`src/rtl/fp_divider.sv`:
```
// Sequential single-precision divider: restoring division of the 24-bit
// significands, valid/ready handshake on both sides, one operation in flight.
// Zeros are handled as specials; every other encoding is treated as a normal
// number with the hidden bit set. Results are truncated, never rounded.
module fp_divider #(
   parameter int BITS_PER_CYCLE = 1
) (
   input  logic        clk,
   input  logic        rst_n,
   input  logic        fp_divider_in_valid,
   output logic        fp_divider_in_ready,
   input  logic [31:0] fp_divider_op_1,
   input  logic [31:0] fp_divider_op_2,
   output logic        fp_divider_out_valid,
   input  logic        fp_divider_out_ready,
   output logic [31:0] fp_divider_out
);

   typedef enum logic [1:0] {IDLE, DIVIDE, NORM, DONE} state_t;

   localparam int N_CYCLES = 25 / BITS_PER_CYCLE;
   localparam logic [4:0] LAST_CNT = 5'(N_CYCLES - 1);

   state_t state, next_state;

   logic        accept, op1_zero, op2_zero, special;
   logic [31:0] special_result;
   logic        sign_q;
   logic [7:0]  exp_a, exp_b;
   logic [23:0] div_b;
   logic [25:0] rem, rem_next;
   logic [24:0] quot, quot_next;
   logic [4:0]  cnt;
   logic [31:0] out_reg;
   logic        adj;
   logic [22:0] norm_frac;
   logic signed [9:0] norm_exp;
   logic [31:0] norm_result;

   assign accept   = fp_divider_in_valid && (state == IDLE);
   assign op1_zero = (fp_divider_op_1[30:0] == 31'h0);
   assign op2_zero = (fp_divider_op_2[30:0] == 31'h0);
   assign special  = op1_zero || op2_zero;

   assign fp_divider_in_ready  = (state == IDLE);
   assign fp_divider_out_valid = (state == DONE);
   assign fp_divider_out       = out_reg;

   // Results for zero operands, decided directly from the incoming operands
   always_comb begin
      special_result = 32'h0;
      if (op2_zero && op1_zero)
         special_result = 32'h7FC00000;
      else if (op2_zero)
         special_result = {fp_divider_op_1[31] ^ fp_divider_op_2[31], 8'hFF, 23'h0};
      else
         special_result = {fp_divider_op_1[31] ^ fp_divider_op_2[31], 31'h0};
   end

   // Resolve BITS_PER_CYCLE quotient bits per cycle, MSB first, restoring style
   always_comb begin
      rem_next  = rem;
      quot_next = quot;
      for (int i = 0; i < BITS_PER_CYCLE; i++) begin
         if (rem_next >= {2'b00, div_b}) begin
            quot_next = {quot_next[23:0], 1'b1};
            rem_next  = rem_next - {2'b00, div_b};
         end else begin
            quot_next = {quot_next[23:0], 1'b0};
         end
         rem_next = {rem_next[24:0], 1'b0};
      end
   end

   // Normalise the quotient and clamp the exponent to zero or infinity
   always_comb begin
      adj       = ~quot[24];
      norm_frac = quot[24] ? quot[23:1] : quot[22:0];
      norm_exp  = {2'b00, exp_a} - {2'b00, exp_b} + 10'd127 - {9'd0, adj};
      if (norm_exp <= 10'sd0)
         norm_result = {sign_q, 31'h0};
      else if (norm_exp >= 10'sd255)
         norm_result = {sign_q, 8'hFF, 23'h0};
      else
         norm_result = {sign_q, norm_exp[7:0], norm_frac};
   end

   // State register
   always_ff @(posedge clk or negedge rst_n) begin
      if (!rst_n)
         state <= IDLE;
      else
         state <= next_state;
   end

   // Next-state logic: zero operands skip the divide loop entirely
   always_comb begin
      next_state = state;
      case (state)
         IDLE:    if (accept) next_state = special ? DONE : DIVIDE;
         DIVIDE:  if (cnt == LAST_CNT) next_state = NORM;
         NORM:    next_state = DONE;
         DONE:    if (fp_divider_out_ready) next_state = IDLE;
         default: next_state = IDLE;
      endcase
   end

   // Datapath registers: capture at accept, iterate, then latch the result
   always_ff @(posedge clk or negedge rst_n) begin
      if (!rst_n) begin
         sign_q  <= 1'b0;
         exp_a   <= 8'h0;
         exp_b   <= 8'h0;
         div_b   <= 24'h0;
         rem     <= 26'h0;
         quot    <= 25'h0;
         cnt     <= 5'h0;
         out_reg <= 32'h0;
      end else begin
         case (state)
            IDLE: begin
               if (accept) begin
                  sign_q <= fp_divider_op_1[31] ^ fp_divider_op_2[31];
                  exp_a  <= fp_divider_op_1[30:23];
                  exp_b  <= fp_divider_op_2[30:23];
                  div_b  <= {1'b1, fp_divider_op_2[22:0]};
                  rem    <= {3'b001, fp_divider_op_1[22:0]};
                  quot   <= 25'h0;
                  cnt    <= 5'h0;
                  if (special)
                     out_reg <= special_result;
               end
            end
            DIVIDE: begin
               rem  <= rem_next;
               quot <= quot_next;
               cnt  <= cnt + 5'd1;
            end
            NORM:    out_reg <= norm_result;
            default: ;
         endcase
      end
   end

endmodule

```
`config.mk`:
```
export PLATFORM = asap7
export DESIGN_NAME = fp_divider
export DESIGN_NICKNAME = d
export VERILOG_FILES = /design/src/rtl/fp_divider.sv
export SDC_FILE = /design/constraint.sdc
export NUM_CORES = 1
export LEC_CHECK = 0
export BUFFER_PORTS_ARGS = -buffer_cell BUFx4_ASAP7_75t_R
export CAP_MARGIN = 20
export CORE_MARGIN = 1.2
export CORE_UTILIZATION = 60
export CORNER = WC
export CTS_CLUSTER_SIZE = 40
export DETAILED_ROUTE_END_ITERATION = 12
export GPL_ROUTABILITY_DRIVEN = 0
export GPL_TIMING_DRIVEN = 0
export PLACE_DENSITY = 0.84
export SKIP_CTS_REPAIR_TIMING = 1
export SYNTH_ARGS = -nofsm -noshare
export SYNTH_HDL_FRONTEND = slang
export SYNTH_SLANG_ARGS = --single-unit
```
`constraint.sdc`:
```
# times in ps, capacitances in fF
create_clock -name clk -period 930 [get_ports clk]
set_input_delay 186 -clock clk [delete_from_list [all_inputs] [get_ports clk]]
set_output_delay 186 -clock clk [all_outputs]
set_load 0.5 [all_outputs]
```
### Yosys cells after proc, flatten, opt, wreduce, memory -nomap -nowiden

Index checks and enable logic that the tools add are counted.

| cells by class | value |
|---|---|
| multiplexer cells | 21 |
| $lt $le $gt $ge | 3 |
| eq/ne operators | 8 |
| add/subtract/negate cells | 5 |
| reductions and logical operators | 12 |
| bitwise operators | 2 |

Operators by type and width:

| cell | count |
|---|---|
| two-way mux 32 bit | 3 |
| two-way mux 31 bit | 3 |
| case mux 32 bit (2 select lines) | 1 |
| logical NOT 31 bit | 2 |
| case mux 26 bit (2 select lines) | 1 |
| two-way mux 25 bit | 2 |
| case mux 25 bit (2 select lines) | 1 |
| >= comparator 26 x 24 -> 1 bit | 1 |
| two-way mux 26 bit | 1 |
| subtractor 25 x 24 -> 25 bit | 1 |
| two-way mux 23 bit | 1 |
| adder 9 x 8 -> 10 bit (second input constant) | 1 |
| >= comparator 10 x 9 -> 1 bit (second input constant) | 1 |
| less-or-equal comparator 10 x 1 -> 1 bit (second input constant) | 1 |
| case mux 5 bit (2 select lines) | 1 |
| subtractor 10 x 1 -> 10 bit | 1 |
| subtractor 8 x 8 -> 9 bit | 1 |
| two-way mux 2 bit | 4 |
| case mux 2 bit (4 select lines) | 1 |
| inequality test 2 x 1 -> 1 bit (second input constant) | 3 |
| AND reduction 3 bit | 2 |
| adder 5 x 1 -> 5 bit (second input constant) | 1 |
| == test 5 bit (second input constant) | 1 |
| two-way mux 5 bit | 1 |
| 11 further kinds | 15 |

| word-level totals | value |
|---|---|
| input bits | 68 |
| logic and storage cells | 60 |
| output and inout port bits | 34 |
| register bits after elaboration | 131 |

### Depth between registers and ports, before layout

Gate-level depths: netlist (run 1).

| logic depth | value |
|---|---|
| depth after elaboration | 7 |
| mapped depth | 15 |
| gate-level depth less buffers | 14 |

### Worst setup path after synthesis (run 1)

OpenSTA, ideal clock, no wires.

| timing | value |
|---|---|
| path kind | reg-to-reg |
| from | register exp_b[0] |
| to | register out_reg[25] (netlist: fp_divider_out[25]) |
| library setup time | 10.6 ps |
| path buffers | 1 |
| path slack | 192.1 ps |
| data arrival time | 727.3 ps |
| period minus slack after synthesis | 737.9 ps |
| cell stages (with the launch flop) | 13 |
| cells stage by stage | DFFASRHQNx1 INVx1 NAND2x1 FAx1 AND3x2 AND4x1 AND3x1 AND3x1 NOR3x1 OR2x2 OR3x1 OA211x2 BUFx6f |

| between the ends | value |
|---|---|
| word-level cells in the longest chain between the ends | 7 |

RTL lines:

| item | RTL line | text |
|---|---|---|
| from (decl) | 29 | `logic [7:0] exp_a, exp_b;` |
| from (signal assigned) | 125 | `exp_b <= fp_divider_op_2[30:23];` |
| subtractor 8 x 8 -> 9 bit * | 79 | `norm_exp = {2'b00, exp_a} - {2'b00, exp_b} + 10'd127 - {9'd0, adj};` |
| adder 9 x 8 -> 10 bit * | 79 |  |
| subtractor 10 x 1 -> 10 bit * | 79 |  |
| >= comparator 10 x 9 -> 1 bit | 82 | `else if (norm_exp >= 10'sd255)` |
| two-way mux 31 bit | 82 |  |
| two-way mux 31 bit * | 80 | `if (norm_exp <= 10'sd0)` |
| case mux 32 bit (2 select lines) * | 120 | `case (state)` |
| to (signal assigned) | 131 | `out_reg <= special_result;` |
| to (signal assigned) | 139 | `NORM: out_reg <= norm_result;` |
| to (decl) | 34 | `logic [31:0] out_reg;` |

Every way passes the cells marked *; elsewhere a longest branch is shown, timed or not.
A chain may end at the register's enable or synchronous reset.

### Final worst setup path (run 1)

| timing | value |
|---|---|
| from | register div_b[0] |
| to | register rem[9] |

| between the ends | value |
|---|---|
| word-level cells in the longest chain between the ends | 3 |

RTL lines:

| item | RTL line | text |
|---|---|---|
| from (decl) | 30 | `logic [23:0] div_b;` |
| from (signal assigned) | 126 | `div_b <= {1'b1, fp_divider_op_2[22:0]};` |
| subtractor 25 x 24 -> 25 bit or >= comparator 26 x 24 -> 1 bit (tied branches) | 67, 65 |  |
| two-way mux 25 bit * | 65 | `if (rem_next >= {2'b00, div_b}) begin` |
| case mux 26 bit (2 select lines) * | 120 |  |
| to (signal assigned) | 127 | `rem <= {3'b001, fp_divider_op_1[22:0]};` |
| to (signal assigned) | 135 | `rem <= rem_next;` |
| to (decl) | 31 | `logic [25:0] rem, rem_next;` |

Marked as above.

==> metrics.md, run 1 <==
| Metric | Value |
|---|---|
| # DRC | 0 |
| Remaining Overflow, GRT | 0 |
| HPWL Detailed | 2.08 mm |
| Crit Path Category | flop to flop |
| Crit start category | flop |
| Total track usage | 0.116 |
| Area Growth Syn to Fin | 20.0% |
| CTS buffer count | 17 |
| Max Root-Sink Buffers | 2 |
| Top-level port count | 102 |
| TritonRoute pass-1 iters | 4 |
| Fillers | 1029 |
| Worst-path cell chain | INVx1 -> AND2x2 -> FAx1 -> OR2x2 -> AO221x1 -> AND5x1 -> OAI21x1 -> OA31x2 -> OA31x2 -> OAI21x1 -> BUFx3 -> AND3x1 -> XNOR2x2 -> AO221x1 -> OA21x2 |
| Final count of negative-setup-slack endpoints | 0 |
| DR iter-0 viols | 242 |
| Mapped Area | 124 um2 |
| Slowest CP cell | DFFASRHQNx1 |
| Pwr Total | 1150 uW |
| First-pass GRT wire length | 4.20 mm |
| Period utilization | 0.864 |
| Critical path arrival | 916 ps |
| Final Slew Violations | 0 |
| Leak | 1.52 uW |
| Worst Setup End Kind | flop |
| Final WL | 2.67 mm |
| Hold/Removal Path Class | input pin to async pin |
| Top layer in use | M5 |
| Slew @ Worst Pin | 204 ps |
| Routed vias | 9090 |
| Max Cap Viol | 0 |
| DR WL M4 | 388 um |
| Largest net degree at the start of global routing | 57 |
| Vias in the first global route | 8259 |
| WL per Instance | 2.15 um |
| Mapped Cells | 873 |
| Die width | 16.8 um |
| Post-DRT Antenna Nets | 0 |
| F_max | 1.24 GHz |
| Clock tree from TritonCTS | built |
| Rows | 52 |
| Setup Skew | 8.82 ps |
| DIE AREA | 282 um2 |
| Sum Neg Setup Slack | 0 ps |
| Sequential share of the synthesized area | 0.400 |
| Port-buffer cells | 101 |
| Final Hold Fails | 0 |
| Vias/cell | 7.32 |
| Root buf cell | BUFx4 |
| Clock sinks | 131 |
| Core ar. | 201 um2 |
| DR WL M3 | 1.33 mm |
| Highest-count cells in the layout ignoring fill and taps | DFFASRHQNx1, TIEHIx1, AO21x1, BUFx4, INVx1 |
| Tmin final | 804 ps |
| Clock transition at path regs | 24 ps |
| Worst skew pair latency | 124 ps |
| Worst R2R Start | div_b[0]$_DFFE_PN0P_ |
| Count of cell types in the netlist | 43 |
| Share of layout cells above drive strength 1 | 0.372 |
| #FFs+latches synth | 131 |
| M2 Wirelength | 898 um |
| Synth Warn # | 1 |
| Max rail drop VDD | 2.18 mV |
| Critical path required time | 1043 ps |
| H-tree depth | 4 |
| Die Y | 16.8 um |
| Largest fanout on the critical path | 10 |
| Status | completed |
| Max incr delay on CP | 90 ps |
| Antenna cells | 0 |
| Power Dens Cells | 7730 nW/um2 |
| Worst Setup SP | div_b[0]$_DFFE_PN0P_ |
| Slew Limit Headroom | 0.362 |
| Avg Cell Area, Syn | 0.142 um2 |
| Nets@finish | 1195 |
| Starting Density | 0.618 |
| Unrepaired setup endpoints after global routing | false |
==> path summary, 6_finish.rpt <==
| path | end | slack [ps] | depth (start not counted) |
|---|---|---|---|
| max in group asynchronous | fp_divider_out[5]$_DFFE_PN0P_ | 731 | 2 |
| min in group clk | fp_divider_out[6]$_DFFE_PN0P_ | 82 | 1 |
| min reg2reg | fp_divider_out[6]$_DFFE_PN0P_ | 82 | 1 |
| max reg2reg | rem[9]$_DFFE_PN0P_ | 126 | 15 |
| min | rem[10]$_DFFE_PN0P_ | 61 | 1 |
| max | rem[9]$_DFFE_PN0P_ | 126 | 15 |
==> sequential cells by signal, summed over array words and instances, names as in the netlist <==
name / flops
div_b: 24
exp_a: 8
state: 2
rem: 26
cnt: 5
quot: 25
sign_q: 1
exp_b: 8
fp_divider_out: 32
==> where the power goes <==
part	switching [uW]	internal, uW
clock network	51.4	79.0
registers	57.8	198
logic	340	425
total	449	701
==> cells by family (layout without fill, tap and decap cells) <==
logic type	Yosys count	count (layout)	synth area share
AOI/OAI and AO/OA	264	264	0.249
xor gates and xnor gates	68	68	0.0882
adders and majority gates	15	15	0.0170
buffers and inverters	153	288	0.0671
DFF	131	131	0.400
other	1	131	0.000352
and+or+nand+nor	241	241	0.178
==> critical path, delay by kind of cell (launching register included) <==
family | cells | cell delay [ps]
AOI/OAI and AO/OA | 7 | 281
and+or+nand+nor | 4 | 222
buffers and inverters | 2 | 87
DFF | 1 | 90
xor gates and xnor gates | 1 | 55
adders and majority gates | 1 | 53
==> per-layer routing <==
layer,track usage,vias to the layer above
M3,0.237,689
M5,0.0257,0
M2,0.270,4922
M7,0,-
M4,0.0341,71
M1,-,3408
M6,0,0
==> through the flow <==
stage | utilization | std cells | area, um2 | hold WS (ps) | setup WS [ps]
4_1_cts | 0.742 | 1242 | 149 | 63.8 | 125
3_5_place_dp | 0.717 | 1210 | 144 | 83.1 | 131
2_1_floorplan | - | 1003 | 130 | 79.6 | 192
3_3_place_gp | 0.713 | 1208 | 143 | 82.5 | 134
6_report | 0.742 | 1242 | 149 | 61.1 | 126
5_1_grt | 0.742 | 1242 | 149 | 59.2 | 101
==> cell usage after synthesis, drive strengths merged <==
master,count,area (um2)
OA31,4,0.875
XOR2,11,1.76
INV,104,4.61
AOI22,5,0.729
OAI22,47,6.85
BUF,49,3.73
AND4,3,0.306
NOR3,2,0.321
NAND2,27,2.36
NOR2,27,2.36
AND5,6,0.700
AO31,2,0.467
AO32,13,1.52
AOI221,1,0.204
AO221,24,3.50
AO22,6,0.787
NAND3,3,0.481
OA21,21,2.14
AND3,28,2.46
AOI211,2,0.350
OA222,5,0.875
MAJ,13,1.71
AND2,94,8.28
OR5,6,0.700
XNOR2,57,9.20
TIEHI,1,0.0437
OR4,15,1.55
OAI21,8,0.933
OR2,15,1.31
OA22,2,0.292
AOI21,8,0.933
FA,2,0.408
OR3,15,1.31
DFFASRHQN,131,49.7
AO21,103,9.01
OA211,13,1.52
==> layout make-up <==
type / count / area (um2) / area share
plain buffers: 49 / 3.73 / 0.0250
clock inverters: 6 / 0.510 / 0.00342
clock buffers: 26 / 4.52 / 0.0303
tie cells: 131 / 5.73 / 0.0384
multi-input cells: 588 / 66.2 / 0.444
flip-flops and latches: 131 / 49.7 / 0.333
repair buffers: 103 / 11.1 / 0.0745
inverters: 104 / 4.61 / 0.0309
well taps: 104 / 3.03 / 0.0203
(Power assumes the default switching activity.)
==> run 2: changes to the inputs <==
--- a/config.mk
+++ b/config.mk
@@ -8,14 +8,15 @@
 export BUFFER_PORTS_ARGS = -buffer_cell BUFx4_ASAP7_75t_R
 export CAP_MARGIN = 20
 export CORE_MARGIN = 1.2
-export CORE_UTILIZATION = 60
+export CORE_UTILIZATION = 50
 export CORNER = WC
 export CTS_CLUSTER_SIZE = 40
 export DETAILED_ROUTE_END_ITERATION = 12
 export GPL_ROUTABILITY_DRIVEN = 0
 export GPL_TIMING_DRIVEN = 0
-export PLACE_DENSITY = 0.84
+export PLACE_DENSITY = 0.72
 export SKIP_CTS_REPAIR_TIMING = 1
+export SKIP_LAST_GASP = 1
 export SYNTH_ARGS = -nofsm -noshare
 export SYNTH_HDL_FRONTEND = slang
 export SYNTH_SLANG_ARGS = --single-unit
==> run 2 against run 1 <==
Net effect: final cell count increased by 0.81%; total power decreased by 0.15%; critical path depth shrank 5; non-clock buffer count is the same; maximum frequency decreased by 0.33%; final area up 0.84%; via count shrank 0.55%; register-to-register slack lost 3 ps; die area rose by 17%; global-route usage is 1.3 points lower; first-iteration DRC count down 15%; clock power barely moved; critical path type unchanged.
==> metrics.md, run 2 (synthesized netlist as in run 1, its figures left out) <==
| Metric | Value |
|---|---|
| Clock sinks | 131 |
| Clock tree from TritonCTS | built |
| HPWL Detailed | 2.11 mm |
| Pwr Total | 1150 uW |
| Status | completed |
| Die width | 18.2 um |
| Flop pwr share | 0.221 |
| Slew @ Worst Pin | 206 ps |
| Root buf cell | BUFx4 |
| Max reg flops | 32 |
| Area Growth Syn to Fin | 21.0% |
| F_max | 1.24 GHz |
| Max Cap Viol | 0 |
| Crit path top cell by count | AND3x1 |
| Post-DRT Antenna Nets | 0 |
| Clock transition at path regs | 25 ps |
| Vias/cell | 7.22 |
| CP bufs+invs | 1 |
| DIE AREA | 330 um2 |
| Logic pwr share | 0.663 |
| Final Slew Violations | 0 |
| Int Pwr | 693 uW |
| Power Dens Cells | 7650 nW/um2 |
| Share of layout cells above drive strength 1 | 0.372 |
| Critical path arrival | 894 ps |
| DR iter-0 viols | 206 |
| Highest-count cells in the layout ignoring fill and taps | DFFASRHQNx1, TIEHIx1, AO21x1, BUFx4, INVx1 |
| Port-buffer cells | 101 |
| Critical path required time | 1018 ps |
| GR Layer Usage M4 | 0.0319 |
| CTS buffer count | 17 |
| Nets@finish | 1195 |
| Most used routing layer | M2 |
| Hold/Removal Path Class | input pin to async pin |
| Period utilization | 0.867 |
| Starting Density | 0.514 |
| # DRC | 0 |
| Core ar. | 242 um2 |
| Fillers | 1326 |
| Max incr delay on CP | 158 ps |
| Largest fanout on the critical path | 10 |
| Crit start category | flop |
| Antenna cells | 0 |
| M2 usage | 0.242 |
| Remaining Overflow, GRT | 0 |
| M3 Resource Use GR | 0.205 |
| H-tree depth | 4 |
| Max rail drop VDD | 2.26 mV |
| Setup Skew | 8.64 ps |
| TritonRoute pass-1 iters | 4 |
| Net Sw Frac | 0.396 |
| WL per Instance | 2.19 um |
| Final Hold Fails | 0 |
| Vias in the first global route | 8109 |
| Worst Setup End Kind | flop |
| Max Root-Sink Buffers | 2 |
| Worst skew pair latency | 127 ps |
| Delay-heaviest family, CP | simple AND/OR/NAND/NOR gates |
| Total track usage | 0.103 |
| Unrepaired setup endpoints after global routing | false |
| Top-level port count | 102 |
| Crit Path Category | flop to flop |
| Clock share of power | 0.116 |
| Sum Neg Setup Slack | 0 ps |
| Leak | 1.53 uW |
| Final count of negative-setup-slack endpoints | 0 |
| Slew Limit Headroom | 0.358 |
| Tmin final | 806 ps |
| P_sw | 456 uW |
| Worst-path cell chain | NAND2x1 -> FAx1 -> AND3x2 -> AND4x1 -> AND3x1 -> AND3x1 -> NOR3x1 -> OR3x1 -> BUFx3 -> OAI22x1 |
| Slowest CP cell | FAx1 |
| First-pass GRT wire length | 4.26 mm |
| Largest net degree at the start of global routing | 57 |
| Routed vias | 9040 |
| Rows | 57 |
| Final WL | 2.74 mm |
| Die Y | 18.2 um |
run 2: path summary, 6_finish.rpt:
kind / from / endpoint / slack [ps] / cells after the start
setup / recovery: exp_a[0]$_DFFE_PN0P_ / fp_divider_out[3]$_DFFE_PN0P_ / 124 / 10
max in group asynchronous: rst_n / fp_divider_out[7]$_DFFE_PN0P_ / 688 / 3
hold / removal: rst_n / rem[10]$_DFFE_PN0P_ / 56 / 1
min in group clk: fp_divider_out[20]$_DFFE_PN0P_ / fp_divider_out[20]$_DFFE_PN0P_ / 82 / 1
hold reg to reg: fp_divider_out[20]$_DFFE_PN0P_ / fp_divider_out[20]$_DFFE_PN0P_ / 82 / 1
setup reg to reg: exp_a[0]$_DFFE_PN0P_ / fp_divider_out[3]$_DFFE_PN0P_ / 124 / 10
run 2: layer usage:
layer  up-vias  routed length, um
M5           2                 65
M1        3407                  -
M4          61                317
M3         553               1340
M2        5017               1020
M6           0                  0
M7           -                  0
run 2: cell type report:
class | count | area [um2] | share of cell area
well taps | 114 | 3.32 | 0.0221
clock buffers | 18 | 3.57 | 0.0238
repair buffers | 103 | 11.2 | 0.0747
plain buffers | 49 | 3.73 | 0.0248
inverters | 104 | 4.61 | 0.0306
clock inverters | 14 | 2.30 | 0.0153
multi-input cells | 588 | 66.2 | 0.440
flip-flops and latches | 131 | 49.7 | 0.330
tie cells | 131 | 5.73 | 0.0381
run 2: through the flow:
stage / instances / area, um2 / setup WS [ps] / hold WS, ps / utilization
floorplan: 1003 / 130 / 192 / 79.6 / -
global placement: 1218 / 144 / 120 / 82.6 / 0.594
detailed placement: 1220 / 144 / 123 / 83.1 / 0.597
CTS: 1252 / 150 / 128 / 54.7 / 0.622
global route: 1252 / 150 / 94.6 / 50.9 / 0.622
finish: 1252 / 150 / 124 / 55.6 / 0.622
run 2: power groups by stage:
| stage | clock network [uW] | registers (uW) | logic [uW] |
|---|---|---|---|
| 2_1_floorplan | 0 | 248 | 662 |
| 3_3_place_gp | 0 | 256 | 754 |
| 3_5_place_dp | 0 | 256 | 759 |
| 4_1_cts | 134 | 254 | 762 |
| 5_1_grt | 139 | 259 | 799 |
| 6_report | 133 | 254 | 763 |
